This run uses the ASAP7 PDK with modified .lib files. The gates' delay, capacitance and power values were changed, so the results differ from those of the original ASAP7. The other PDK files (.lef, .gds, wire RC) are unchanged.

## config.mk

```make
export PLATFORM = asap7
export DESIGN_NAME = matmul_lane_engine
export DESIGN_NICKNAME = d
export VERILOG_FILES = /design/src/rtl/matmul_lane_engine.sv
export SDC_FILE = /design/constraint.sdc
export NUM_CORES = 2
export LEC_CHECK = 0
export BUFFER_PORTS_ARGS = -buffer_cell BUFx2_ASAP7_75t_R
export CAP_MARGIN = 20
export CORE_ASPECT_RATIO = 2
export CORE_MARGIN = 0.5
export CORE_UTILIZATION = 50
export CORNER = TC
export DETAILED_ROUTE_END_ITERATION = 10
export GPL_ROUTABILITY_DRIVEN = 0
export PLACE_DENSITY = 0.76
export SKIP_CTS_REPAIR_TIMING = 1
export SLEW_MARGIN = 20
export SYNTH_ARGS = -nofsm -noshare
export SYNTH_HDL_FRONTEND = slang
export SYNTH_SLANG_ARGS = --single-unit
export TC_NLDM_LIB_FILES = /design/modified/asap7sc7p5t_AO_RVT_TT_nldm_211120.lib /design/modified/asap7sc7p5t_INVBUF_RVT_TT_nldm_220122.lib /design/modified/asap7sc7p5t_OA_RVT_TT_nldm_211120.lib /design/modified/asap7sc7p5t_SIMPLE_RVT_TT_nldm_211120.lib /design/modified/asap7sc7p5t_SEQ_RVT_TT_nldm_220123.lib
```

## constraint.sdc

```tcl
# times in ps, capacitances in fF
create_clock -name clk -period 1240 [get_ports clk]
set_clock_uncertainty 20 [all_clocks]
set_input_delay 62 -clock clk [delete_from_list [all_inputs] [get_ports clk]]
set_output_delay 62 -clock clk [all_outputs]
set_load 2 [all_outputs]
```

## src/rtl/matmul_lane_engine.sv

```systemverilog
// matmul_lane_engine: sequential R = A x B over flat, row-major packed buses.
// LANES MAC lanes sweep the result columns in groups. Each group takes A_COLS
// cycles per result row.
// Configuration macro: MATMUL_SIGNED_EN. When it is defined, elements are
// two's complement. Otherwise all elements are unsigned.
module matmul_lane_engine #(
    parameter int A_ROWS = 5,
    parameter int A_COLS = 5,
    parameter int B_COLS = 5,
    parameter int ELEM_W = 8,
    parameter int ACC_W  = 19,
    parameter int LANES  = 1
) (
    input  logic                             clk,
    input  logic                             rst,
    input  logic                             start,
    input  logic [A_ROWS*A_COLS*ELEM_W-1:0]  a,
    input  logic [A_COLS*B_COLS*ELEM_W-1:0]  b,
    output logic [A_ROWS*B_COLS*ACC_W-1:0]   res,
    output logic                             busy,
    output logic                             done,
    output logic                             res_valid
);

    // Column groups per result row. The last group may be only partly filled.
    localparam int NGRP  = (B_COLS + LANES - 1) / LANES;
    // B is padded with zero columns so that every lane has a legal column index.
    localparam int NCOLP = NGRP * LANES;
    localparam int ROW_W = (A_ROWS > 1) ? $clog2(A_ROWS) : 1;
    localparam int K_W   = (A_COLS > 1) ? $clog2(A_COLS) : 1;
    localparam int GRP_W = (NGRP > 1)   ? $clog2(NGRP)   : 1;
    localparam int COL_W = (NCOLP > 1)  ? $clog2(NCOLP)  : 1;

    typedef enum logic [1:0] {
        IDLE = 2'd0,
        MAC  = 2'd1,
        DONE = 2'd2
    } state_t;

    state_t                          state_reg;
    logic [A_ROWS*A_COLS*ELEM_W-1:0] a_reg;
    logic [A_COLS*B_COLS*ELEM_W-1:0] b_reg;
    logic [ROW_W-1:0]                row_reg;
    logic [K_W-1:0]                  k_reg;
    logic [GRP_W-1:0]                colgroup_reg;
    logic [ACC_W-1:0]                acc_reg  [LANES];
    logic [ACC_W-1:0]                lane_sum [LANES];
    logic [ELEM_W-1:0]               a_elem   [A_ROWS][A_COLS];
    logic [ELEM_W-1:0]               b_elem   [A_COLS][NCOLP];
    logic                            accept;
    logic                            last_k;

    assign accept = (state_reg == IDLE) && start;
    assign last_k = (state_reg == MAC) && (k_reg == K_W'(A_COLS - 1));

    // Unpack the latched operands into element arrays. B is padded with zero columns.
    for (genvar gi = 0; gi < A_ROWS; gi++) begin : g_a_row
        for (genvar gj = 0; gj < A_COLS; gj++) begin : g_a_col
            assign a_elem[gi][gj] = a_reg[(A_ROWS*A_COLS-1-(gi*A_COLS+gj))*ELEM_W +: ELEM_W];
        end
    end

    for (genvar gi = 0; gi < A_COLS; gi++) begin : g_b_row
        for (genvar gj = 0; gj < NCOLP; gj++) begin : g_b_col
            if (gj < B_COLS) begin : g_real
                assign b_elem[gi][gj] = b_reg[(A_COLS*B_COLS-1-(gi*B_COLS+gj))*ELEM_W +: ELEM_W];
            end else begin : g_pad
                assign b_elem[gi][gj] = '0;
            end
        end
    end

    // Per-lane datapath: fetch the operands, form a full-width product and extend it to ACC_W.
    for (genvar gi = 0; gi < LANES; gi++) begin : g_lane
        logic [COL_W-1:0]  lane_col;
        logic [ELEM_W-1:0] a_op;
        logic [ELEM_W-1:0] b_op;
        logic [ACC_W-1:0]  prod_ext;

        assign lane_col = COL_W'(colgroup_reg) * COL_W'(LANES) + COL_W'(gi);
        assign a_op     = a_elem[row_reg][k_reg];
        assign b_op     = b_elem[k_reg][lane_col];
`ifdef MATMUL_SIGNED_EN
        logic signed [2*ELEM_W-1:0] prod;
        assign prod     = (2*ELEM_W)'($signed(a_op)) * (2*ELEM_W)'($signed(b_op));
        assign prod_ext = ACC_W'(prod);
`else
        logic [2*ELEM_W-1:0] prod;
        assign prod     = (2*ELEM_W)'(a_op) * (2*ELEM_W)'(b_op);
        assign prod_ext = ACC_W'(prod);
`endif
        assign lane_sum[gi] = acc_reg[gi] + prod_ext;
    end

    // Result storage, one column per block. Each column is written only by
    // its own lane, in its own group. Masked lanes therefore never write a column.
    for (genvar gi = 0; gi < B_COLS; gi++) begin : g_res_col
        localparam int               LANE = gi % LANES;
        localparam logic [GRP_W-1:0] GRP  = GRP_W'(gi / LANES);
        logic [ACC_W-1:0] col_reg [A_ROWS];

        // Clear on reset or on an accepted start. Capture the lane's final sum at the last k.
        always_ff @(posedge clk) begin
            if (rst || accept) begin
                for (int r = 0; r < A_ROWS; r++) begin
                    col_reg[r] <= '0;
                end
            end else if (last_k && (colgroup_reg == GRP)) begin
                col_reg[row_reg] <= lane_sum[LANE];
            end
        end

        for (genvar gj = 0; gj < A_ROWS; gj++) begin : g_res_row
            assign res[(A_ROWS*B_COLS-1-(gj*B_COLS+gi))*ACC_W +: ACC_W] = col_reg[gj];
        end
    end

    // Control FSM: counters, accumulators, operand latch and handshake outputs.
    always_ff @(posedge clk) begin
        if (rst) begin
            state_reg    <= IDLE;
            busy         <= 1'b0;
            done         <= 1'b0;
            res_valid    <= 1'b0;
            row_reg      <= '0;
            k_reg        <= '0;
            colgroup_reg <= '0;
            a_reg        <= '0;
            b_reg        <= '0;
            for (int l = 0; l < LANES; l++) begin
                acc_reg[l] <= '0;
            end
        end else begin
            case (state_reg)
                IDLE: begin
                    done <= 1'b0;
                    if (start) begin
                        a_reg        <= a;
                        b_reg        <= b;
                        res_valid    <= 1'b0;
                        row_reg      <= '0;
                        k_reg        <= '0;
                        colgroup_reg <= '0;
                        busy         <= 1'b1;
                        state_reg    <= MAC;
                        for (int l = 0; l < LANES; l++) begin
                            acc_reg[l] <= '0;
                        end
                    end
                end
                MAC: begin
                    if (k_reg == K_W'(A_COLS - 1)) begin
                        k_reg <= '0;
                        for (int l = 0; l < LANES; l++) begin
                            acc_reg[l] <= '0;
                        end
                        if (colgroup_reg == GRP_W'(NGRP - 1)) begin
                            colgroup_reg <= '0;
                            if (row_reg == ROW_W'(A_ROWS - 1)) begin
                                row_reg   <= '0;
                                busy      <= 1'b0;
                                done      <= 1'b1;
                                res_valid <= 1'b1;
                                state_reg <= DONE;
                            end else begin
                                row_reg <= row_reg + ROW_W'(1);
                            end
                        end else begin
                            colgroup_reg <= colgroup_reg + GRP_W'(1);
                        end
                    end else begin
                        k_reg <= k_reg + K_W'(1);
                        for (int l = 0; l < LANES; l++) begin
                            acc_reg[l] <= lane_sum[l];
                        end
                    end
                end
                DONE: begin
                    done      <= 1'b0;
                    state_reg <= IDLE;
                end
                default: begin
                    busy      <= 1'b0;
                    done      <= 1'b0;
                    state_reg <= IDLE;
                end
            endcase
        end
    end

endmodule

```

## asap7_excerpts/config.mk

```make
# Some lines of asap7/config.mk
# A value set with ?= is a default, which the design's own settings replace.
export DONT_USE_CELLS          = *x1p*_ASAP7* *xp*_ASAP7*
export DONT_USE_CELLS          += SDF* ICG*
export PLACE_DENSITY ?= 0.60
export MIN_ROUTING_LAYER       ?= M2
export MIN_CLK_ROUTING_LAYER   ?= M4
export MAX_ROUTING_LAYER       ?= M7
```

## asap7_excerpts/tech.lef

```lef
# Some lines of asap7/lef/asap7_tech_1x_201209.lef
LAYER M2
  TYPE ROUTING ;
  DIRECTION HORIZONTAL ;
  WIDTH 0.018 ;
  PITCH 0.045 0.036 ;
END M2
LAYER M3
  TYPE ROUTING ;
  DIRECTION VERTICAL ;
  PITCH 0.036 ;
  WIDTH 0.018 ;
END M3
LAYER M4
  TYPE ROUTING ;
  DIRECTION HORIZONTAL ;
  PITCH 0.048 ;
  WIDTH 0.024 ;
END M4
LAYER M5
  TYPE ROUTING ;
  DIRECTION VERTICAL ;
  PITCH 0.048 ;
  WIDTH 0.024 ;
END M5
LAYER M6
  TYPE ROUTING ;
  DIRECTION HORIZONTAL ;
  PITCH 0.064 ;
  WIDTH 0.032 ;
END M6
LAYER M7
  TYPE ROUTING ;
  DIRECTION VERTICAL ;
  PITCH 0.064 ;
  WIDTH 0.032 ;
  TYPE ROUTING ;
  DIRECTION VERTICAL ;
END M7
# Some lines of asap7/lef/asap7sc7p5t_28_R_1x_220121a.lef
SITE asap7sc7p5t
  CLASS CORE ;
  SIZE 0.054 BY 0.270 ;
END asap7sc7p5t
```

## asap7_excerpts/setRC.tcl

```tcl
# Some lines of asap7/setRC.tcl
# kohm/um and fF/um, for estimates until the routed wires are extracted.
set_layer_rc -layer M2 -resistance 4.62311E-02 -capacitance 1.84542E-01
set_layer_rc -layer M3 -resistance 3.63251E-02 -capacitance 1.53955E-01
set_layer_rc -layer M4 -resistance 2.03083E-02 -capacitance 1.89434E-01
set_layer_rc -layer M5 -resistance 1.93005E-02 -capacitance 1.71593E-01
set_layer_rc -layer M6 -resistance 1.18619E-02 -capacitance 1.76146E-01
set_layer_rc -layer M7 -resistance 1.25311E-02 -capacitance 1.47030E-01
set_wire_rc -signal -resistance 3.23151E-02 -capacitance 1.73323E-01
set_wire_rc -clock -resistance 5.13971E-02 -capacitance 1.44549E-01
```

## asap7_excerpts/modified/cells.lib

```liberty
/* modified .lib (not the original values) */
/* An excerpt, not the whole library; the values are the modified ones that the flow read. Cells:
   for some kinds of gate, the type with the most total area after synthesis. It also covers part of
   the worst setup path after layout. Some of that path's arcs have their delay table, with only the
   index points near the path's slews and loads. Where several tables fit an arc's edges, the
   slowest sets its delay; tables that set no delay on this path are left out. Further tables are
   examples, with their first few index points only. Units and nominal conditions, the same in each
   file, are given once. Other cells, attributes and tables are omitted. */
/* /design/modified/asap7sc7p5t_AO_RVT_TT_nldm_211120.lib (modified) */
library (asap7sc7p5t_AO_RVT_TT_nldm_211120) {
  delay_model : table_lookup;
  capacitive_load_unit (1,ff);
  leakage_power_unit : "1pW";
  time_unit : "1ps";
  voltage_unit : "1V";
  nom_voltage : 0.7;
  lu_table_template (delay_template_7x7_x1) {
    variable_1 : input_net_transition;
    variable_2 : total_output_net_capacitance;
  }
  cell (AO21x1_ASAP7_75t_R) {
    area : 0.08748;
    leakage_power () {
      value : 220.826;
    }
    pin (Y) {
      direction : output;
      function : "(A1 * A2) + (B)";
    }
    pin (A1) {
      direction : input;
      capacitance : 0.561585;
    }
    pin (A2) {
      direction : input;
      capacitance : 0.57572;
    }
    pin (B) {
      direction : input;
      capacitance : 0.576444;
    }
  }
  cell (AO221x1_ASAP7_75t_R) {
    area : 0.1458;
    pin (Y) {
      direction : output;
      function : "(A1 * A2) + (B1 * B2) + (C)";
      timing () {
        related_pin : "B2";
        timing_sense : positive_unate;
        timing_type : combinational;
        when : "(A1 * !A2 * B1 * !C)";
        cell_rise (delay_template_7x7_x1) {
          index_1 ("5, 10");
          index_2 ("0.72, 1.44");
          values ( \
            "25.2441, 29.3693", \
            "26.4344, 30.5541" \
          );
        }
      }
    }
    pin (A1) {
      direction : input;
      capacitance : 0.476629;
    }
    pin (A2) {
      direction : input;
      capacitance : 0.441982;
    }
    pin (B1) {
      direction : input;
      capacitance : 0.523014;
    }
    pin (B2) {
      direction : input;
      capacitance : 0.489804;
    }
    pin (C) {
      direction : input;
      capacitance : 0.486475;
    }
  }
}
/* /design/modified/asap7sc7p5t_INVBUF_RVT_TT_nldm_220122.lib (modified) */
library (asap7sc7p5t_INVBUF_RVT_TT_nldm_211120) {
  lu_table_template (delay_template_7x7_x1) {
    variable_1 : input_net_transition;
    variable_2 : total_output_net_capacitance;
  }
  power_lut_template (power_template_7x7_x1) {
    variable_1 : input_transition_time;
    variable_2 : total_output_net_capacitance;
  }
  cell (BUFx2_ASAP7_75t_R) {
    area : 0.0729;
    leakage_power () {
      value : 199.182;
    }
    pin (Y) {
      direction : output;
      function : "A";
      internal_power () {
        related_pin : "A";
        rise_power (power_template_7x7_x1) {
          index_1 ("5, 10");
          index_2 ("1.44, 2.88");
          values ( \
            "0.161627, 0.169357", \
            "0.158238, 0.165325" \
          );
        }
      }
    }
    pin (A) {
      direction : input;
      capacitance : 0.427423;
    }
  }
  cell (BUFx6f_ASAP7_75t_R) {
    area : 0.1458;
    pin (Y) {
      direction : output;
      function : "A";
      timing () {
        related_pin : "A";
        timing_sense : positive_unate;
        timing_type : combinational;
        cell_fall (delay_template_7x7_x1) {
          index_1 ("80, 160");
          index_2 ("23.04, 46.08");
          values ( \
            "49.6014, 62.6037", \
            "61.9601, 75.0383" \
          );
        }
      }
    }
    pin (A) {
      direction : input;
      capacitance : 0.962296;
    }
  }
  cell (INVx1_ASAP7_75t_R) {
    area : 0.04374;
    leakage_power () {
      value : 75.2034;
    }
    pin (Y) {
      direction : output;
      function : "!A";
      timing () {
        related_pin : "A";
        timing_sense : negative_unate;
        timing_type : combinational;
        cell_rise (delay_template_7x7_x1) {
          index_1 ("5, 10");
          index_2 ("0.72, 1.44");
          values ( \
            "5.52572, 7.873", \
            "6.95949, 9.29272" \
          );
        }
      }
    }
    pin (A) {
      direction : input;
      capacitance : 0.60133;
    }
  }
}
/* /design/modified/asap7sc7p5t_OA_RVT_TT_nldm_211120.lib (modified) */
library (asap7sc7p5t_OA_RVT_TT_nldm_211120) {
  lu_table_template (delay_template_7x7_x1) {
    variable_1 : input_net_transition;
    variable_2 : total_output_net_capacitance;
  }
  power_lut_template (power_template_7x7_x1) {
    variable_1 : input_transition_time;
    variable_2 : total_output_net_capacitance;
  }
  cell (OA211x2_ASAP7_75t_R) {
    area : 0.11664;
    leakage_power () {
      value : 307.385;
    }
    pin (Y) {
      direction : output;
      function : "(A1 * B * C) + (A2 * B * C)";
      internal_power () {
        related_pin : "C";
        when : "(!A1 * A2 * B)";
        rise_power (power_template_7x7_x1) {
          index_1 ("5, 10");
          index_2 ("1.44, 2.88, 5.76");
          values ( \
            "0.102173, 0.105529, 0.109817", \
            "0.101102, 0.104534, 0.109117" \
          );
        }
      }
    }
    pin (A1) {
      direction : input;
      capacitance : 0.361188;
    }
    pin (A2) {
      direction : input;
      capacitance : 0.382512;
    }
    pin (B) {
      direction : input;
      capacitance : 0.291421;
    }
    pin (C) {
      direction : input;
      capacitance : 0.299296;
    }
  }
  cell (OA21x2_ASAP7_75t_R) {
    area : 0.10206;
    pin (Y) {
      direction : output;
      function : "(A1 * B) + (A2 * B)";
      timing () {
        related_pin : "A1";
        timing_sense : positive_unate;
        timing_type : combinational;
        cell_fall (delay_template_7x7_x1) {
          index_1 ("5, 10, 20");
          index_2 ("1.44, 2.88, 5.76");
          values ( \
            "25.0521, 28.7129, 34.7356", \
            "26.3726, 30.0233, 36.055", \
            "29.0224, 32.6688, 38.7042" \
          );
        }
      }
    }
    pin (A1) {
      direction : input;
      capacitance : 0.410466;
    }
    pin (A2) {
      direction : input;
      capacitance : 0.432819;
    }
    pin (B) {
      direction : input;
      capacitance : 0.423764;
    }
  }
}
/* /design/modified/asap7sc7p5t_SIMPLE_RVT_TT_nldm_211120.lib (modified) */
library (asap7sc7p5t_SIMPLE_RVT_TT_nldm_211120) {
  lu_table_template (delay_template_7x7_x1) {
    variable_1 : input_net_transition;
    variable_2 : total_output_net_capacitance;
  }
  cell (AND2x2_ASAP7_75t_R) {
    area : 0.08748;
    pin (Y) {
      direction : output;
      function : "(A * B)";
      timing () {
        related_pin : "B";
        timing_sense : positive_unate;
        timing_type : combinational;
        cell_fall (delay_template_7x7_x1) {
          index_1 ("40, 80, 160");
          index_2 ("1.44, 2.88, 5.76");
          values ( \
            "26.516, 29.2669, 33.8191", \
            "34.3412, 37.2718, 42.0868", \
            "45.326, 48.6025, 53.7713" \
          );
        }
      }
    }
    pin (A) {
      direction : input;
      capacitance : 0.405994;
    }
    pin (B) {
      direction : input;
      capacitance : 0.44211;
    }
  }
  cell (AND3x1_ASAP7_75t_R) {
    area : 0.08748;
    leakage_power () {
      value : 260.968;
    }
    pin (Y) {
      direction : output;
      function : "(A * B * C)";
    }
    pin (A) {
      direction : input;
      capacitance : 0.495394;
    }
    pin (B) {
      direction : input;
      capacitance : 0.464533;
    }
    pin (C) {
      direction : input;
      capacitance : 0.463924;
    }
  }
  cell (FAx1_ASAP7_75t_R) {
    area : 0.20412;
    leakage_power () {
      value : 613.226;
    }
    pin (CON) {
      direction : output;
      function : "(!A * !B) + (!A * !CI) + (!B * !CI)";
    }
    pin (SN) {
      direction : output;
      function : "(A * B * !CI) + (A * !B * CI) + (!A * B * CI) + (!A * !B * !CI)";
    }
    pin (A) {
      direction : input;
      capacitance : 1.73561;
    }
    pin (B) {
      direction : input;
      capacitance : 1.89687;
    }
    pin (CI) {
      direction : input;
      capacitance : 1.41974;
    }
  }
  cell (MAJx2_ASAP7_75t_R) {
    area : 0.13122;
    pin (Y) {
      direction : output;
      function : "(A * B) + (A * C) + (B * C)";
      timing () {
        related_pin : "C";
        timing_sense : positive_unate;
        timing_type : combinational;
        when : "(!A * B)";
        cell_fall (delay_template_7x7_x1) {
          index_1 ("5, 10, 20");
          index_2 ("1.44, 2.88, 5.76");
          values ( \
            "21.6821, 24.5232, 29.2069", \
            "22.9819, 25.8265, 30.5095", \
            "25.2849, 28.1302, 32.8127" \
          );
        }
      }
    }
    pin (A) {
      direction : input;
      capacitance : 0.567737;
    }
    pin (B) {
      direction : input;
      capacitance : 1.07132;
    }
    pin (C) {
      direction : input;
      capacitance : 0.91106;
    }
  }
  cell (NAND2x1_ASAP7_75t_R) {
    area : 0.08748;
    leakage_power () {
      value : 221.702;
    }
    pin (Y) {
      direction : output;
      function : "(!A) + (!B)";
    }
    pin (A) {
      direction : input;
      capacitance : 0.831754;
    }
    pin (B) {
      direction : input;
      capacitance : 0.831878;
    }
  }
  cell (NAND3x1_ASAP7_75t_R) {
    area : 0.16038;
    pin (Y) {
      direction : output;
      function : "(!A) + (!B) + (!C)";
      timing () {
        related_pin : "C";
        timing_sense : negative_unate;
        timing_type : combinational;
        cell_rise (delay_template_7x7_x1) {
          index_1 ("5, 10, 20, 40");
          index_2 ("1.44, 2.88");
          values ( \
            "18.3909, 24.6267", \
            "20.2263, 26.4985", \
            "23.9976, 30.3476", \
            "31.9147, 38.3224" \
          );
        }
      }
    }
    pin (A) {
      direction : input;
      capacitance : 1.08661;
    }
    pin (B) {
      direction : input;
      capacitance : 1.05868;
    }
    pin (C) {
      direction : input;
      capacitance : 1.01472;
    }
  }
  cell (NOR2x1_ASAP7_75t_R) {
    area : 0.08748;
    leakage_power () {
      value : 178.076;
    }
    pin (Y) {
      direction : output;
      function : "(!A * !B)";
      timing () {
        related_pin : "A";
        timing_sense : negative_unate;
        timing_type : combinational;
        cell_rise (delay_template_7x7_x1) {
          index_1 ("5, 10, 20");
          index_2 ("0.72, 1.44, 2.88");
          values ( \
            "7.40693, 9.64603, 14.0571", \
            "8.60691, 10.8637, 15.2977", \
            "10.5121, 13.0233, 17.4811" \
          );
        }
      }
    }
    pin (A) {
      direction : input;
      capacitance : 0.86117;
    }
    pin (B) {
      direction : input;
      capacitance : 0.874775;
    }
  }
  cell (OR3x1_ASAP7_75t_R) {
    area : 0.08748;
    leakage_power () {
      value : 259.808;
    }
    pin (Y) {
      direction : output;
      function : "(A) + (B) + (C)";
      timing () {
        related_pin : "C";
        timing_sense : positive_unate;
        timing_type : combinational;
        cell_rise (delay_template_7x7_x1) {
          index_1 ("10, 20, 40");
          index_2 ("0.72, 1.44");
          values ( \
            "20.3377, 24.3319", \
            "24.3246, 28.2628", \
            "30.0292, 34.0195" \
          );
        }
      }
    }
    pin (A) {
      direction : input;
      capacitance : 0.414056;
    }
    pin (B) {
      direction : input;
      capacitance : 0.387143;
    }
    pin (C) {
      direction : input;
      capacitance : 0.387344;
    }
  }
  cell (XNOR2x2_ASAP7_75t_R) {
    area : 0.16038;
    leakage_power () {
      value : 335.883;
    }
    pin (Y) {
      direction : output;
      function : "(A * B) + (!A * !B)";
      timing () {
        related_pin : "A";
        timing_sense : positive_unate;
        timing_type : combinational;
        when : "B";
        cell_rise (delay_template_7x7_x1) {
          index_1 ("5, 10, 20");
          index_2 ("1.44, 2.88, 5.76");
          values ( \
            "21.4503, 25.0704, 31.2872", \
            "22.5813, 26.2009, 32.4189", \
            "24.7835, 28.391, 34.5859" \
          );
        }
      }
    }
    pin (A) {
      direction : input;
      capacitance : 0.787851;
    }
    pin (B) {
      direction : input;
      capacitance : 0.761682;
    }
  }
}
/* /design/modified/asap7sc7p5t_SEQ_RVT_TT_nldm_220123.lib (modified) */
library (asap7sc7p5t_SEQ_RVT_TT_nldm_220123) {
  lu_table_template (delay_template_7x7) {
    variable_1 : input_net_transition;
    variable_2 : total_output_net_capacitance;
  }
  power_lut_template (passive_power_template_7x1) {
    variable_1 : input_transition_time;
  }
  cell (DFFHQNx1_ASAP7_75t_R) {
    area : 0.2916;
    leakage_power () {
      value : 381.363;
    }
    pin (QN) {
      direction : output;
      function : "IQN";
    }
    pin (CLK) {
      direction : input;
      capacitance : 0.384536;
      internal_power () {
        when : "(!D * !QN)";
        fall_power (passive_power_template_7x1) {
          index_1 ("5, 10");
          values ( \
            "0.510715, 0.50766" \
          );
        }
      }
    }
    pin (D) {
      direction : input;
      capacitance : 0.452646;
    }
    ff (IQN,IQNN) {
      clocked_on : "CLK";
      next_state : "!D";
    }
  }
  cell (DFFHQNx3_ASAP7_75t_R) {
    area : 0.32076;
    pin (QN) {
      direction : output;
      function : "IQN";
      timing () {
        related_pin : "CLK";
        timing_sense : non_unate;
        timing_type : rising_edge;
        cell_fall (delay_template_7x7) {
          index_1 ("5, 10, 20, 40");
          index_2 ("23.04, 46.08");
          values ( \
            "115.521, 146.574", \
            "117.378, 148.45", \
            "120.936, 152.008", \
            "127.024, 158.099" \
          );
        }
      }
    }
    pin (CLK) {
      direction : input;
      capacitance : 0.384962;
    }
    pin (D) {
      direction : input;
      capacitance : 0.452531;
    }
    ff (IQN,IQNN) {
      clocked_on : "CLK";
      next_state : "!D";
    }
  }
}
```

# results with the modified .lib
After elaboration in Yosys (flattened, before gate mapping)
Memories as Yosys holds them, arrays and structs flattened.
Index checks and enable logic that the tools add are counted.
{ "word_totals": {"n_memories": 6, "elab_cells": 157, "register_bits": 414, "mem_bits_rw": 494, "output_inout_bits": 478, "in_bits": 403} }
{ "op_classes": {"bitwise_logic": 5, "muxes": 89, "reduce_logical": 28, "addsub": 4, "magnitude_cmp": 3, "eq_ne": 12, "n_mul": 1} }
{ "memory_table": {"columns": ["memory", "depth", "width", "read_ports", "rd_ports_with_merged_regs", "write_ports", "line_no", "source"], "rows": [
  ["g_res_col[0].col_reg", 5, 19, 5, 0, 5, "100", "logic [ACC_W-1:0] col_reg [A_ROWS];"],
  ["g_res_col[1].col_reg", 5, 19, 5, 0, 5, "100", null],
  ["g_res_col[2].col_reg", 5, 19, 5, 0, 5, "100", null],
  ["g_res_col[3].col_reg", 5, 19, 5, 0, 5, "100", null],
  ["g_res_col[4].col_reg", 5, 19, 5, 0, 5, "100", null],
  ["acc_reg", 1, 19, 1, 0, 1, "46", "logic [ACC_W-1:0] acc_reg [LANES];"]
]} }
{ "op_table": {"columns": ["op", "n"], "rows": [
  ["binary-select mux 40 bit (select 3 bit)", 2],
  ["2-to-1 mux 40 bit", 4],
  ["2-to-1 mux 19 bit", 8],
  ["OR reduction 19 bit", 8],
  ["binary-select mux 8 bit (select 3 bit)", 2],
  ["2-to-1 mux 1 bit", 47],
  ["2-to-1 mux 3 bit", 12],
  ["2-to-1 mux 8 bit", 4],
  ["adder 19 x 16 -> 19 bit", 1],
  ["case mux 3 bit (2 select lines)", 3],
  ["multiplier 8 x 8 -> 16 bit", 1],
  [">= comparator 4 bit (second input constant)", 3],
  ["NOT 3 -> 4 bit", 3],
  ["AND reduction 5 bit", 2],
  ["adder 3 x 1 -> 3 bit (second input constant)", 3],
  ["== test 3 bit (second input constant)", 3],
  ["2-to-1 mux 2 bit", 4],
  ["AND reduction 4 bit", 2],
  ["logical AND 1 bit", 7],
  ["== test 3 x 2 -> 1 bit (second input constant)", 2],
  ["inequality test 2 x 1 -> 1 bit (second input constant)", 3],
  ["AND reduction 3 bit", 2],
  ["case mux 2 bit (2 select lines)", 1],
  ["AND reduction 2 bit", 2],
  ["12 further kinds", 13]
]} }

Depth between registers and ports, before layout
{ "depth": {"depth_word": 10, "mapped_depth": 40} }

Worst setup path after synthesis
OpenSTA, ideal clock, no wires.
{ "synth_path": {"kind": "register -> register", "startpoint": "reg row_reg[0]", "endpoint": "mem g_res_col[0].col_reg[2][18]", "path_buffers": 10, "slack_ps": 123.0, "setup_time_ps": 21.4, "t_required_ps": 1198.6, "arrival_time_ps": 1075.6, "synth_period_minus_slack_ps": 1117.0, "stages_incl_launch_ff": 37, "path_cell_list": "DFFHQNx1 BUFx6f BUFx6f BUFx2 BUFx2 BUFx2 BUFx2 BUFx2 OA211x2 AO21x1 AO32x1 AO22x1 AO221x1 AO22x1 BUFx2 AND2x2 FAx1 FAx1 AND2x2 FAx1 INVx1 FAx1 MAJx2 OA221x2 OA21x2 MAJx2 MAJx2 MAJx2 MAJx2 MAJx2 INVx1 AND2x2 AO221x1 OR3x1 BUFx3 BUFx2 AO21x1"} }
{ "synth_rtl": {"columns": ["item", "line_no", "source"], "rows": [
  ["start: declaration", "43", "logic [ROW_W-1:0] row_reg;"],
  ["start signal: assignment", "166", "row_reg <= row_reg + ROW_W'(1);"],
  ["end: declaration", "100", null]
]} }

Cells and area after synthesis, for the excerpt's cell types
{ "synth_cells_by_type": {"columns": ["cell", "n", "area_um2"], "rows": [
  ["DFFHQNx1", 908, 264.773],
  ["OA211x2", 576, 67.185],
  ["BUFx2", 806, 58.757],
  ["NAND2x1", 413, 36.129],
  ["INVx1", 751, 32.849],
  ["AO21x1", 374, 32.718],
  ["AND3x1", 338, 29.568],
  ["OR3x1", 204, 17.846],
  ["OA21x2", 106, 10.818],
  ["FAx1", 45, 9.185],
  ["AND2x2", 96, 8.398],
  ["NOR2x1", 92, 8.048],
  ["XNOR2x2", 45, 7.217],
  ["MAJx2", 19, 2.493],
  ["AO221x1", 9, 1.312],
  ["BUFx6f", 8, 1.166],
  ["NAND3x1", 4, 0.642],
  ["types not in the excerpt (24)", 565, 61.775],
  ["total", 5359, 650.880]
]} }

Slew, load and delay along the final worst setup path
Loads are pin plus wire capacitance. Wire resistance can move a delay away from a plain table lookup.
{ "layout_launch": {"kind": "register -> register", "launch_clock_arrival_ps": 85.1} }
{ "layout_path_arcs": {"columns": ["cell", "pins", "edges", "input_wire_delay_ps", "input_transition_ps", "load_fF", "cell_delay_ps"], "rows": [
  ["DFFHQNx3", "CLK -> QN", "rise -> fall", 0.0, 15.4, 29.02, 121.1],
  ["BUFx6f", "A -> Y", "fall -> fall", 16.3, 118.5, 36.02, 55.2],
  ["OA211x2", "A2 -> Y", "fall -> fall", 16.6, 74.3, 0.80, 52.4],
  ["OA211x2", "A1 -> Y", "fall -> fall", 0.1, 16.1, 1.05, 34.9],
  ["OA31x2", "A3 -> Y", "fall -> fall", 0.1, 17.5, 0.74, 26.6],
  ["OR4x1", "A -> Y", "fall -> fall", 0.1, 15.0, 13.02, 96.6],
  ["AND2x2", "B -> Y", "fall -> fall", 9.5, 134.6, 3.18, 45.5],
  ["NAND3x1", "C -> Y", "fall -> rise", 0.2, 17.1, 1.47, 23.0],
  ["FAx1", "CI -> SN", "rise -> fall", 0.1, 44.4, 3.49, 80.5],
  ["AND2x2", "A -> Y", "fall -> fall", 0.2, 84.2, 1.51, 36.9],
  ["FAx1", "CI -> CON", "fall -> rise", 0.1, 11.0, 4.31, 39.0],
  ["FAx1", "CON -> SN", "rise -> fall", 0.0, 75.5, 2.32, 28.7],
  ["[4 not listed]", null, null, null, null, null, null],
  ["OA21x2", "A1 -> Y", "fall -> fall", 0.1, 12.7, 1.76, 27.9],
  ["MAJx2", "C -> Y", "fall -> fall", 0.1, 13.1, 0.97, 22.8],
  ["MAJx2", "C -> Y", "fall -> fall", 0.0, 9.4, 1.84, 23.6],
  ["MAJx2", "C -> Y", "fall -> fall", 0.1, 12.5, 0.98, 22.6],
  ["MAJx2", "C -> Y", "fall -> fall", 0.1, 10.5, 3.54, 26.9],
  ["MAJx2", "C -> Y", "fall -> fall", 0.1, 16.2, 0.65, 22.8],
  ["INVx1", "A -> Y", "fall -> rise", 0.0, 9.6, 1.40, 9.0],
  ["AND2x2", "B -> Y", "rise -> rise", 0.1, 12.2, 0.58, 16.8],
  ["AO221x1", "B2 -> Y", "rise -> rise", 0.0, 7.4, 0.51, 24.6],
  ["OR3x1", "C -> Y", "rise -> rise", 0.1, 14.7, 0.69, 22.0],
  ["BUFx3", "A -> Y", "rise -> rise", 0.1, 12.6, 21.94, 38.2],
  ["AO21x1", "A2 -> Y", "rise -> rise", 17.6, 92.7, 0.61, 34.6]
]} }
{ "layout_capture": {"arrival_time_ps": 1181.9, "t_required_ps": 1288.5, "slack_ps": 106.6} }

# results with the modified .lib
==> results.txt <==
- Run status: complete, no violations
- Achievable frequency: approximately 880 MHz
- The number of hold violations in the final report came to 0.
- Once detail routing completed, the nets flagged for antenna violations numbered 0.
- Measured on the finished design, the core utilization comes to 0.575.
- Dividing the detail-routed via count by the number of cells gives 7.58.
* CTS buffer count: 46
* Dominant combinational cell family by area after synthesis: compound AO/OA/AOI/OAI gates
- Total negative slack for setup checks: 0 ps
* Setup violation total in the final timing report: 0
* Layout Area Growth over Synthesis: 14.1%
* Fin nets: approximately 6600
- The most used flip-flop cell after synthesis is DFFHQNx1_ASAP7_75t_R.
- The synthesized netlist contains 41 unique library cells.
- Crit path kind: reg2reg
* Post-synth net total: about 5800
* Clock Tree Root: BUFx16f_ASAP7_75t_R
- For this run, the number of Yosys warnings is 1.
- Along the worst path, the maximum fanout reaches 48.
* Antenna diode count: 0
* Vias after detailed routing: 50300
- Non-filler cells, final: around 6600
- Endpoint required time on the critical path: approximately 1300 ps
- The analysis attributes to cell leakage a power of ~1300 nW.
- The most numerous cell type found on the critical path is MAJx2_ASAP7_75t_R.
* Most frequent standard cell in the layout excluding fill and tap cells: BUFx2_ASAP7_75t_R
- In this run the critical register-to-register path is captured at g_res_col[3].col_reg[4][18].
* Sum of M4 wire segment lengths after detailed routing: approximately 2500 um
* DRC: 0
* Starting Density: 0.504
* WP data arrival: 1182 ps
- 881 I/O pins were placed.
- The wire-length estimate of the detail-placed layout is approximately 13000 um.
- Of the total synthesized cell area, the portion taken by full adders, half adders and majority gates is 0.0179.
- Slew headroom: 0.0126
* Ratio of total power to cell area: 2490 nW/um^2
- Broken down by cell family, the worst path's largest delay share belongs to adder cells.
- Register-to-Register Path Depth: 26
- Wire length on M2: between 5000 and 6000 um
* First-pass iteration count of the detailed router: 5
- Mean cell area of the mapped netlist: about 0.12 um^2
* Routed length per instance: 2.88 um
- Die width: roughly 27 um
- The design draws between 1.5 and 2 mW.
* PortBufs: 880
* Class of the most critical hold timing path: in2reg
- The via count of the first global-routing pass is between 40000 and 50000.
- The clock period could shrink to roughly 1100 ps.
- Drt first-iter violations: around 1600
* RSZ-0062 raised after global routing: no
* Flop-to-flop setup slack: around 110 ps
* M3 Wirelength: 10000 um
* Synth Register Bits: approximately 900
- Layout cell share with drive strength beyond 1: 0.445
- Counting every instance in the synthesized netlist gives between 5000 and 6000.
* Height of the chip: between 50 and 60 um
* First-pass GRT wire length: about 26000 um
- Hold is met by between 4 and 5 ps.
* Post-synthesis simple-gate area fraction: 0.191
* Crit-path max cell delay: around 120 ps
- Maximum number of pins on one net before global-route repair: roughly 230
- Synth Cell Area: about 650 um^2
* Global-route usage over all layers: 0.151
* Sequential share of the synthesized area: 0.407
- Total clock sinks: between 900 and 1000
- Die Outline Area: around 1400 um^2
- Asr flop ratio synth: 0
- Hold wc startpoint: a[21]
- The register with the most flip-flops in the layout has ~480 of them.
- Sum of routed wire length over all layers: between 15000 and 20000 um
* Total number of placement rows: 188
* Period utilization: 0.914
* Slew at the pin closest to its max-slew limit: around 320 ps
- The H-tree generated during clock tree synthesis spans 2 levels.
* Remaining Overflow, GRT: 0
* Clock transition at the register clock pins on the worst setup and hold paths after CTS: 19 ps
* Hold-critical path depth: 3
- Count of placed standard cells including taps: between 5000 and 6000
- The worst setup path is launched from a register.
- The share of the synthesized area in compound gates (AO/OA/AOI/OAI) was 0.220.
- Most frequent cells in the layout: 1554 x BUFx2_ASAP7_75t_R, 905 x DFFHQNx1_ASAP7_75t_R, 750 x INVx1_ASAP7_75t_R, 576 x OA211x2_ASAP7_75t_R, 413 x NAND2x1_ASAP7_75t_R
- Clock tree from TritonCTS: built
- The number of buffers and inverters on the critical path is 4.
* Max cap viols: 0
* CP max-delay cell: DFFHQNx3_ASAP7_75t_R
- The worst hold path terminates at a_elem[21].
* Core Area: approximately 1300 um^2
- The total count of max-transition violations in the final report came to 0.
- XOR/XNOR Fraction of Synth Area: 0.0145
- Endpoint kind of the worst setup timing path: register
- Maximum buffer depth of the clock tree: 3
- Across the VDD grid, the largest voltage drop is 1.37 mV.
* Worst-skew pair later-pin latency: around 90 ps
- The worst register-to-register path begins at k_reg[1].
==> where the power goes <==
part,internal [mW],switching [mW],total [mW]
Combinational,0.132,0.238,0.370
Clock,0.379,0.265,0.643
Sequential,0.812,0.0222,0.834
==> routing by layer <==
metal / global-route usage / vias up / share of wire
M5: 0.0428 / 10 / 0.047
M1: - / 18600 / -
M7: 0 / - / 0
M3: 0.334 / 4272 / 0.53
M4: 0.0449 / 496 / 0.13
M6: 0 / 0 / 0.00016
M2: 0.310 / 26900 / 0.30
==> synthesized netlist by cell type, types with 14 or more instances <==
master | number | area (um^2)
DFFHQNx1_ASAP7_75t_R | 908 | 265
BUFx2_ASAP7_75t_R | 806 | 58.8
INVx1_ASAP7_75t_R | 751 | 32.8
OA211x2_ASAP7_75t_R | 576 | 67.2
NAND2x1_ASAP7_75t_R | 413 | 36.1
AO21x1_ASAP7_75t_R | 374 | 32.7
AND3x1_ASAP7_75t_R | 338 | 29.6
OR3x1_ASAP7_75t_R | 204 | 17.8
OR2x2_ASAP7_75t_R | 203 | 17.8
OAI21x1_ASAP7_75t_R | 184 | 21.5
OA21x2_ASAP7_75t_R | 106 | 10.8
AND2x2_ASAP7_75t_R | 96 | 8.40
NOR2x1_ASAP7_75t_R | 92 | 8.05
FAx1_ASAP7_75t_R | 45 | 9.19
XNOR2x2_ASAP7_75t_R | 45 | 7.22
AND4x1_ASAP7_75t_R | 37 | 3.78
BUFx3_ASAP7_75t_R | 37 | 3.24
MAJx2_ASAP7_75t_R | 19 | 2.49
AO22x1_ASAP7_75t_R | 16 | 2.10
AO32x1_ASAP7_75t_R | 14 | 1.63
XOR2x2_ASAP7_75t_R | 14 | 2.25
==> kinds of logic (layout without fill, tap and decap cells) <==
logic type               count (synthesis)  in the layout
AO/OA/AOI/OAI                         1315           1315
XOR/XNOR                                59             59
buffers and inverters                 1608           2415
flip-flops                             908            908
AND/OR/NAND/NOR                       1405           1405
adder cells (fa/ha/maj)                 64             64
==> worst max path at each step <==
stage | start | end | depth (start not counted)
floorplan | row_reg[0] | g_res_col[0].col_reg[2][18] | 36
global placement | k_reg[1] | g_res_col[0].col_reg[2][18] | 27
detailed placement | k_reg[1] | g_res_col[0].col_reg[1][18] | 27
CTS | k_reg[1] | g_res_col[0].col_reg[2][18] | 27
global route | k_reg[1] | g_res_col[0].col_reg[2][18] | 27
finish | k_reg[1] | g_res_col[3].col_reg[4][18] | 26
==> per-stage QoR <==
step / setup slack [ps] / cell area (um^2)
3_5_place_dp: 115 / 667
5_1_grt: 70.7 / 743
2_1_floorplan: 123 / 651
3_3_place_gp: 126 / 667
6_report: 107 / 743
4_1_cts: 116 / 692
==> layout make-up <==
| cell class | instances | area, um^2 |
|---|---|---|
| fillers | 5975 | 548 |
| multi-input cells | 2843 | 289 |
| flip-flops and latches | 908 | 265 |
| repair buffers | 1582 | 118 |
| inverters | 751 | 32.9 |
| clock buffers | 67 | 22.6 |
| well taps | 471 | 13.7 |
| clock inverters | 15 | 1.60 |
==> worst min-delay path, delay by kind of cell <==
kind | cells | cell delay, ps
AO/OA/AOI/OAI | 1 | 31
buffers and inverters | 2 | 33
(Power assumes the default switching activity.)
